--- src/rtl/vid_timing_gen.sv ---
// Runtime-reprogrammable video timing generator: syncs, data enable, frame/line
// strobes and signed coordinates, with frame-boundary config switching and a line-compare strobe.
module vid_timing_gen #(
  parameter int CORDW  = 16,
  parameter int FCW    = 16,
  parameter int H_RES  = 640,
  parameter int H_FP   = 16,
  parameter int H_SYNC = 96,
  parameter int H_BP   = 48,
  parameter int V_RES  = 480,
  parameter int V_FP   = 10,
  parameter int V_SYNC = 2,
  parameter int V_BP   = 33,
  parameter bit H_POL  = 1'b0,
  parameter bit V_POL  = 1'b0
) (
  input  logic                    clk_pix,
  input  logic                    rst_pix,
  input  logic                    cfg_valid,
  output logic                    cfg_ready,
  input  logic [CORDW-1:0]        cfg_h_res,
  input  logic [CORDW-1:0]        cfg_h_fp,
  input  logic [CORDW-1:0]        cfg_h_sync,
  input  logic [CORDW-1:0]        cfg_h_bp,
  input  logic [CORDW-1:0]        cfg_v_res,
  input  logic [CORDW-1:0]        cfg_v_fp,
  input  logic [CORDW-1:0]        cfg_v_sync,
  input  logic [CORDW-1:0]        cfg_v_bp,
  input  logic                    cfg_h_pol,
  input  logic                    cfg_v_pol,
  output logic                    cfg_err,
  input  logic [CORDW-1:0]        irq_line,
  output logic                    hsync,
  output logic                    vsync,
  output logic                    de,
  output logic                    frame,
  output logic                    line,
  output logic                    line_irq,
  output logic signed [CORDW-1:0] sx,
  output logic signed [CORDW-1:0] sy,
  output logic [FCW-1:0]          frame_cnt
);

  typedef struct packed {
    logic [CORDW-1:0] res;
    logic [CORDW-1:0] fp;
    logic [CORDW-1:0] sync;
    logic [CORDW-1:0] bp;
    logic             pol;
  } axis_t;

  localparam axis_t DEF_H = '{res: CORDW'(H_RES), fp: CORDW'(H_FP), sync: CORDW'(H_SYNC),
                              bp: CORDW'(H_BP), pol: H_POL};
  localparam axis_t DEF_V = '{res: CORDW'(V_RES), fp: CORDW'(V_FP), sync: CORDW'(V_SYNC),
                              bp: CORDW'(V_BP), pol: V_POL};
  localparam logic signed [CORDW-1:0] DEF_H_STA = CORDW'(-(H_FP + H_SYNC + H_BP));
  localparam logic signed [CORDW-1:0] DEF_V_STA = CORDW'(-(V_FP + V_SYNC + V_BP));
  localparam logic signed [CORDW-1:0] ONE = CORDW'(1);
  localparam logic [CORDW+1:0] MAX_TOTAL = {3'b000, {(CORDW-1){1'b1}}};

  // Unsigned fields are zero-extended before negation; validated totals fit CORDW-1 bits.
  function automatic logic signed [CORDW-1:0] f_sta(input axis_t a);
    logic [CORDW-1:0] blank;
    blank = a.fp + a.sync + a.bp;
    return -$signed(blank);
  endfunction

  function automatic logic signed [CORDW-1:0] f_hs_sta(input axis_t a);
    return f_sta(a) + $signed(a.fp);
  endfunction

  function automatic logic signed [CORDW-1:0] f_hs_end(input axis_t a);
    return f_hs_sta(a) + $signed(a.sync);
  endfunction

  function automatic logic signed [CORDW-1:0] f_a_end(input axis_t a);
    return $signed(a.res) - ONE;
  endfunction

  function automatic logic f_ok(input axis_t a);
    logic [CORDW+1:0] total;
    total = {2'b00, a.res} + {2'b00, a.fp} + {2'b00, a.sync} + {2'b00, a.bp};
    return (a.res != '0) && (a.sync != '0) && (total <= MAX_TOTAL);
  endfunction

  function automatic logic f_pol(input logic active, input logic pol);
    return active ? pol : !pol;
  endfunction

  axis_t act_h, act_v, shd_h, shd_v, cfg_h, cfg_v;
  logic  pending;
  logic signed [CORDW-1:0] x, y;
  logic signed [CORDW-1:0] h_sta, h_hs_sta, h_hs_end, h_a_end;
  logic signed [CORDW-1:0] v_sta, v_hs_sta, v_hs_end, v_a_end;
  logic xfer, cfg_ok, wrap, frame_now, line_now;

  assign cfg_h = '{res: cfg_h_res, fp: cfg_h_fp, sync: cfg_h_sync, bp: cfg_h_bp, pol: cfg_h_pol};
  assign cfg_v = '{res: cfg_v_res, fp: cfg_v_fp, sync: cfg_v_sync, bp: cfg_v_bp, pol: cfg_v_pol};

  assign h_sta    = f_sta(act_h);
  assign h_hs_sta = f_hs_sta(act_h);
  assign h_hs_end = f_hs_end(act_h);
  assign h_a_end  = f_a_end(act_h);
  assign v_sta    = f_sta(act_v);
  assign v_hs_sta = f_hs_sta(act_v);
  assign v_hs_end = f_hs_end(act_v);
  assign v_a_end  = f_a_end(act_v);

  assign cfg_ready = !pending;
  assign xfer      = cfg_valid && cfg_ready;
  assign cfg_ok    = f_ok(cfg_h) && f_ok(cfg_v);
  assign wrap      = (x == h_a_end) && (y == v_a_end);
  assign line_now  = (x == h_sta);
  assign frame_now = line_now && (y == v_sta);

  // Stage p0: position counters, active timing set and config shadow.
  // A config taken in a wrap cycle sees pending still low, so it waits a full frame.
  always_ff @(posedge clk_pix) begin
    if (rst_pix) begin
      act_h   <= DEF_H;
      act_v   <= DEF_V;
      shd_h   <= '0;
      shd_v   <= '0;
      pending <= 1'b0;
      x       <= DEF_H_STA;
      y       <= DEF_V_STA;
    end else begin
      if (wrap && pending) begin
        act_h   <= shd_h;
        act_v   <= shd_v;
        x       <= f_sta(shd_h);
        y       <= f_sta(shd_v);
        pending <= 1'b0;
      end else if (x == h_a_end) begin
        x <= h_sta;
        y <= (y == v_a_end) ? v_sta : y + ONE;
      end else begin
        x <= x + ONE;
      end
      if (xfer && cfg_ok) begin
        shd_h   <= cfg_h;
        shd_v   <= cfg_v;
        pending <= 1'b1;
      end
    end
  end

  // Stage p1: registered outputs decoded from the p0 position and timing set.
  always_ff @(posedge clk_pix) begin
    if (rst_pix) begin
      hsync     <= !H_POL;
      vsync     <= !V_POL;
      de        <= 1'b0;
      frame     <= 1'b0;
      line      <= 1'b0;
      line_irq  <= 1'b0;
      cfg_err   <= 1'b0;
      frame_cnt <= '0;
      sx        <= DEF_H_STA;
      sy        <= DEF_V_STA;
    end else begin
      hsync     <= f_pol((x > h_hs_sta) && (x <= h_hs_end), act_h.pol);
      vsync     <= f_pol((y > v_hs_sta) && (y <= v_hs_end), act_v.pol);
      de        <= !x[CORDW-1] && !y[CORDW-1];
      frame     <= frame_now;
      line      <= line_now;
      line_irq  <= line_now && (y == $signed(irq_line));
      cfg_err   <= xfer && !cfg_ok;
      frame_cnt <= frame_cnt + FCW'(frame_now);
      sx        <= x;
      sy        <= y;
    end
  end

endmodule

--- config.mk ---
export PLATFORM = asap7
export DESIGN_NAME = vid_timing_gen
export DESIGN_NICKNAME = d
export VERILOG_FILES = /design/src/rtl/vid_timing_gen.sv
export SDC_FILE = /design/constraint.sdc
export NUM_CORES = 1
export LEC_CHECK = 0
export BUFFER_PORTS_ARGS = -buffer_cell BUFx4_ASAP7_75t_R
export CAP_MARGIN = 20
export CORE_MARGIN = 0.5
export CORE_UTILIZATION = 45
export CORNER = WC
export DETAILED_ROUTE_END_ITERATION = 7
export GPL_TIMING_DRIVEN = 0
export PLACE_DENSITY_LB_ADDON = 0.15
export SYNTH_ARGS = -nofsm -noshare
export SYNTH_HDL_FRONTEND = slang
export SYNTH_SLANG_ARGS = --single-unit
--- constraint.sdc ---
# times in ps, capacitances in fF
create_clock -name clk_pix -period 3060 [get_ports clk_pix]
set_input_delay 306 -clock clk_pix [delete_from_list [all_inputs] [get_ports clk_pix]]
set_output_delay 306 -clock clk_pix [all_outputs]
set_load 0.5 [all_outputs]
==> results of run 1 <==
==> cells in the mapped netlist (2+ instances only) <==
cell	number	share of area
OAI22x1	7	0.0022
OA33x2	6	0.0019
NAND2x1	406	0.078
AOI21x1	36	0.0092
AOI211x1	22	0.0085
AO22x1	23	0.0066
OA211x2	306	0.078
INVx1	420	0.040
AND4x1	56	0.013
OA222x2	2	0.00077
AND3x1	91	0.017
OA221x2	6	0.0031
AOI22x1	8	0.0026
BUFx2	419	0.067
BUFx3	9	0.0017
AO32x1	31	0.0079
AO21x1	190	0.037
XOR2x2	112	0.039
OR3x1	94	0.018
NAND3x1	29	0.010
FAx1	148	0.066
AO222x2	2	0.00077
XNOR2x2	260	0.092
OR5x1	14	0.0036
OR4x1	54	0.012
XNOR2x1	7	0.0027
AOI221x1	15	0.0067
OA31x2	12	0.0058
OR2x2	60	0.012
OAI21x1	58	0.015
DFFHQNx1	348	0.22
AO33x2	3	0.00096
AO221x1	22	0.0071
AO31x2	14	0.0072
NOR2x1	81	0.016
AND5x1	20	0.0051
MAJx2	87	0.025
NOR3x1	8	0.0028
AO211x2	10	0.0051
OA22x2	8	0.0026
AND5x2	2	0.0013
AND2x2	125	0.024
OA21x2	84	0.019
==> routing by layer <==
layer  part of all wire  wire, um  GRT usage
M7                    0         0          0
M6                    0         0          0
M5                0.011       126    0.01015
M4                 0.10      1207    0.02409
M3                 0.45      5233     0.2369
M2                 0.44      5144     0.3521
==> through the flow <==
stage,hold slack [ps],std cells,setup WS (ps)
global placement,96.56,4217,1130
detailed placement,98.25,4217,1126
floorplan,94.35,3720,1275
global route,95.67,4256,1041
CTS,91.98,4254,1118
finish,92.47,4256,1108
==> worst max path at each step <==
stage / slack [ps] / start / cells past startpoint / end
after floorplan: 1275 / act_h[2] / 31 / frame_cnt[15]
after global placement: 1130 / act_h[41] / 28 / frame_cnt[15]
after detailed placement: 1126 / act_h[41] / 28 / frame_cnt[15]
after CTS: 1118 / act_h[41] / 28 / frame_cnt[15]
after global routing: 1041 / act_h[1] / 30 / frame_cnt[15]
final: 1108 / act_h[41] / 28 / frame_cnt[15]
==> cells by family (layout without fill, tap and decap cells) <==
kind of cell               count (synthesis)  after routing
buffers and inverters                    850           1093
adders and majority gates                235            235
and+or+nand+nor                         1042           1042
xor gates and xnor gates                 379            379
AOI/OAI and AO/OA                        866            866
DFF                                      348            348
==> registers in the layout, indices dropped and copies added, names as in the netlist, 16 cells and up <==
name       cells
act_h         65
act_v         65
shd_h         65
shd_v         65
frame_cnt     16
sx            16
sy            16
x             16
y             16
==> area by class of cell <==
| cell class | instances | area [um^2] | area share |
|---|---|---|---|
| Inverter | 420 | 18.37 | 0.03715 |
| Buffer | 430 | 31.59 | 0.06390 |
| Multi-Input combinational cell | 2522 | 303.5 | 0.6138 |
| Timing Repair Buffer | 206 | 20.97 | 0.04240 |
| Sequential cell | 348 | 101.5 | 0.2052 |
| Clock inverter | 8 | 1.691 | 0.003421 |
| Clock buffer | 29 | 8.325 | 0.01684 |
| Tap cell | 293 | 8.544 | 0.01728 |
==> placed cells by master (no fill, tap or decap), types with 81 or more instances in the layout <==
cell,n
DFFHQNx1,348
OA21x2,84
NOR2x1,81
OR3x1,94
BUFx4,204
BUFx2,422
AND3x1,91
INVx1,420
XNOR2x2,260
FAx1,148
MAJx2,87
AO21x1,190
XOR2x2,112
NAND2x1,406
OA211x2,306
AND2x2,125
==> power groups by stage <==
stage / sequential [mW] / clock (mW) / combinational, mW
2_1_floorplan: 0.117 / 0 / 0.0747
3_3_place_gp: 0.117 / 0 / 0.0920
3_5_place_dp: 0.117 / 0 / 0.0923
4_1_cts: 0.114 / 0.0888 / 0.0925
5_1_grt: 0.114 / 0.0922 / 0.0961
6_report: 0.114 / 0.0879 / 0.0924
==> out/metrics.yaml, run 1 <==
status: "finished, final reports clean"
cp_top_family: "simple AND/OR/NAND/NOR gates"
viasPerCell: 7.901
crit_arrival_ps: 2060
crit_path_end_kind: "flip-flop"
yosysSeqAreaShare: 0.2231
p_sw_mw: 0.08321
grt_usage: 0.1276
cts_sinks: 348
r2r_slack_ps: 1108
whs_path_depth: 1
worstReg2RegEnd: "frame_cnt[15]"
yosys_register_bits: 348
path_clk_slew_ps: 25
p_comb_frac: 0.314
r2r-start: "act_h[41]"
slowest_stage: "FAx1"
first_pass_iters: 4
fmax_mhz: 512.2
syn_inst: 3720
p_total_mw: 0.2941
p_clk_frac: 0.299
switching_share: 0.2829
finalSetupViolCount: 0
first_global_vias: 28590
min_to: "cfg_err"
min_from: "pending"
critPathKind: "flip-flop to flip-flop"
cp_num_buf_inv: 3
grt_pass1_wl_mm: 16.97
ys_dominant_reg_cell: "DFFHQNx1"
tns_ps: 0
area_growth_pct: 8.689
io_pins: 205
final_antenna_net_count: 0
skew_ps: 16.42
vdd_ir_drop_max_mv: 0.4358
fin_crit_ps: 1952
critical_path_required_ps: 3168
synth_xor_area_frac: 0.1338
start_util: 0.4535
synth_comb_area_leader: "compound AO/OA/AOI/OAI gates"
wl_mm: 11.71
period_share: 0.6381
syn_nets: 4017
numPortBuffers: 204
synth_compound_area_frac: 0.2279
rsz0062_at_grt: "no"
p_leak_nw: 7715
path_common_cell: "OR3x1"
cts_buffer_depth: 3
synth_simple_gate_area_share: 0.2138
syn_area_per_cell_um2: 0.1223
synth_fa_ha_area_frac: 0.09150
cts_tree: "done"
placed_cell_area_um2: 484.3
yosys_warnings: 1
fin_nets: 4247
netlist_area_um2: 454.9
clk_latency_ps: 138
gp_congestion: 0.5899
overflow: 0
cp_max_fo: 10
hold_viol: 0
die_area_um2: 1075
dp_hpwl_mm: 9.783
wl_per_cell_um: 2.752
cts_resized: 0
row_count: 117
cap_viol_max_count: 0
diodes: 0
die_h_um: 32.79
clock-root-buffer: "BUFx8"
cts_setup_buffers: 0
core_area_um2: 1003
p_seq_frac: 0.387
cts_buffers: 22
grt_max_degree: 25
slew_headroom: 0.1071
drtIter0Drc: 902
drive_above_1_share: 0.4479
ctsHoldBuffers: 0
die_w_um: 32.79
nFillCells: 5379
async_flop_share: 0
cp_slowest_stage_delay_ps: 171
cp-start-kind: "flip-flop"
worst_pin_slew_ps: 285.7
synth_cell_types: 48
vias: 33630
cts_htree_levels: 1
p_int_mw: 0.2032
final_area_um2: 494.4
final_util: 0.4929
power_density_nw_per_um2: 594.8
r2r_cells: 28
slew_viol_final: 0
route.detailed.drc: 0
hold_path.class: "flip-flop to flip-flop"
Note: power is estimated with default switching activity, not from simulation.
==> run 2: changes to the inputs <==
==> constraint.sdc (replaced) <==
# times in ps, capacitances in fF
create_clock -name clk_pix -period 1700 [get_ports clk_pix]
set_input_delay 170 -clock clk_pix [delete_from_list [all_inputs] [get_ports clk_pix]]
set_output_delay 170 -clock clk_pix [all_outputs]
set_load 0.5 [all_outputs]
==> out/metrics.yaml, run 2 (synthesis results as in run 1) <==
vdd_ir_drop_max_mv: 0.7065  # was 0.4358 mV
placed_cell_area_um2: 484.4  # was 484.3 um^2
area_growth_pct: 9.916  # was 8.689%
cp-startpoint: "act_v[2]"  # was act_h[41]
cp-start-kind: "flip-flop"  # unchanged
fin_crit_ps: 1661  # was 1952 ps
die_area_um2: 1075  # unchanged
skew_ps: 15.68  # was 16.42 ps
clock-root-buffer: "BUFx8"  # unchanged
wl_m4_mm: 1.180  # was 1.207 mm
numPortBuffers: 204  # unchanged
timing.critical_path.to: "frame_cnt[15]"  # unchanged
r2r-start: "act_v[2]"  # was act_h[41]
first_pass_iters: 4  # unchanged
wl_m2_mm: 5.169  # was 5.144 mm
diodes: 0  # unchanged
grt_max_degree: 21  # was 25
overflow: 0  # unchanged
p_leak_nw: 7877  # was 7715 nW
cts_buffer_depth: 3  # unchanged
slew_headroom: 0.2479  # was 0.1071
final_util: 0.4985  # was 0.4929
r2r_cells: 30  # was 28
layout.cells.most_common: "BUFx2"  # unchanged
core_area_um2: 1003  # unchanged
route.detailed.drc: 0  # unchanged
setup_ws_ps: 38.67  # was 1108 ps
min_from: "cfg_valid"  # was pending
instances_no_fill: 4324  # was 4,256
fin_nets: 4314  # was 4,247
fmax_mhz: 601.9  # was 512.2 MHz
first_global_vias: 28520  # was 28,590
period_share: 0.9773  # was 0.6381
nFillCells: 5513  # was 5,379
grt_pass1_wl_mm: 16.91  # was 16.97 mm
critPathKind: "flip-flop to flip-flop"  # unchanged
wl_mm: 11.75  # was 11.71 mm
final_antenna_net_count: 0  # unchanged
drive_above_1_share: 0.4597  # was 0.4479
power_density_nw_per_um2: 1069  # was 594.8 nW/um^2
hold_path.class: "input pin to flip-flop"  # was flip-flop to flip-flop
ctsHoldBuffers: 0  # unchanged
path_clk_slew_ps: 24  # was 25 ps
cp_max_fo: 9  # was 10
crit_path_end_kind: "flip-flop"  # unchanged
dp_hpwl_mm: 9.781  # was 9.783 mm
status: "finished, final reports clean"  # unchanged
mostFrequentLayoutCells: "BUFx2, INVx1, NAND2x1, DFFHQNx1, OA211x2"  # unchanged
io_pins: 205  # unchanged
r2r_slack_ps: 39  # was 1108 ps
final_area_um2: 500.0  # was 494.4 um^2
cts_tree: "done"  # unchanged
cts_htree_levels: 1  # unchanged
clk_latency_ps: 139  # was 138 ps
drtIter0Drc: 956  # was 902
finalSetupViolCount: 0  # unchanged
worstReg2RegEnd: "frame_cnt[15]"  # unchanged
cts_sinks: 348  # unchanged
start_util: 0.4535  # unchanged
worst_pin_slew_ps: 240.7  # was 285.7 ps
vias: 34130  # was 33,630
pre_cts_slack_ps: -221.4  # was 1126 ps
wl_per_cell_um: 2.718  # was 2.752 um
placed_cells: 4217  # unchanged
slew_viol_final: 0  # unchanged
slowest_stage: "FAx1"  # unchanged
row_count: 117  # unchanged
cp_num_buf_inv: 3  # unchanged
cap_viol_max_count: 0  # unchanged
m3_length_mm: 5.277  # was 5.233 mm
crit_cells: 30  # was 28
die_h_um: 32.79  # unchanged
cp_top_family: "simple AND/OR/NAND/NOR gates"  # unchanged
grt_usage: 0.1272  # was 0.1276
viasPerCell: 7.893  # was 7.901
p_total_mw: 0.5345  # was 0.2941 mW
cp_slowest_stage_delay_ps: 96  # was 171 ps
gp_congestion: 0.5889  # was 0.5899
cts_buffers: 23  # was 22
hold_viol: 0  # unchanged
critical_path_required_ps: 1803  # was 3168 ps
die_w_um: 32.79  # unchanged
crit_arrival_ps: 1764  # was 2060 ps
run 2: cell types whose count changed in the layout (fill, tap and decap cells not counted), sizes merged:
| cell | before | now |
|---|---|---|
| BUF | 665 | 740 |
| CKINVDC | 4 | 1 |
| INV | 424 | 420 |
run 2: power breakdown:
group          leakage [nW]  total, mW  internal [mW]  switching [mW]
logic                  6730      0.162         0.0837          0.0715
registers               928      0.204          0.198         0.00498
clock network           215      0.168         0.0964          0.0716
run 2: layout make-up:
cell class              instances  area (um^2)  share of cell area
flip-flops and latches        348        101.5              0.2029
repair buffers                273        26.07             0.05214
clock inverters                 1       0.3208           0.0006415
multi-input cells            2522        303.6              0.6071
inverters                     420        18.49             0.03697
well taps                     293        8.544             0.01709
plain buffers                 429        31.62             0.06325
clock buffers                  38        9.944             0.01989
run 2: through the flow:
step	hold slack [ps]	setup TNS (ps)
after floorplan	94.35	-170.4
after CTS	75.34	-2.170
after global placement	97.45	-1244
after global routing	70.62	-6.767
final	79.93	0
after detailed placement	97.42	-1316
run 2: how the worst min path moves through the flow:
stage / cells after the start / endpoint / slack, ps
after detailed placement: 1 / cfg_err / 97
after global placement: 3 / frame_cnt[15] / 97
after CTS: 2 / cfg_err / 75
final: 2 / cfg_err / 80
after global routing: 2 / cfg_err / 71
after floorplan: 1 / cfg_err / 94
run 2: what timing repair did:
item                                    4_1_cts  5_1_grt
pin swaps                                    18       37
setup buffers                                30       39
gates resized for setup                       0       11
endpoints found under the setup margin       10        8
run 2: per-layer routing:
| layer | global-route usage | vias to the layer above | part of all wire |
|---|---|---|---|
| M1 | - | 12710 | - |
| M2 | 0.3498 | 19360 | 0.44 |
| M3 | 0.2368 | 1928 | 0.45 |
| M4 | 0.02413 | 131 | 0.10 |
| M5 | 0.01033 | 0 | 0.011 |
| M6 | 0 | 0 | 0 |
| M7 | 0 | - | 0 |
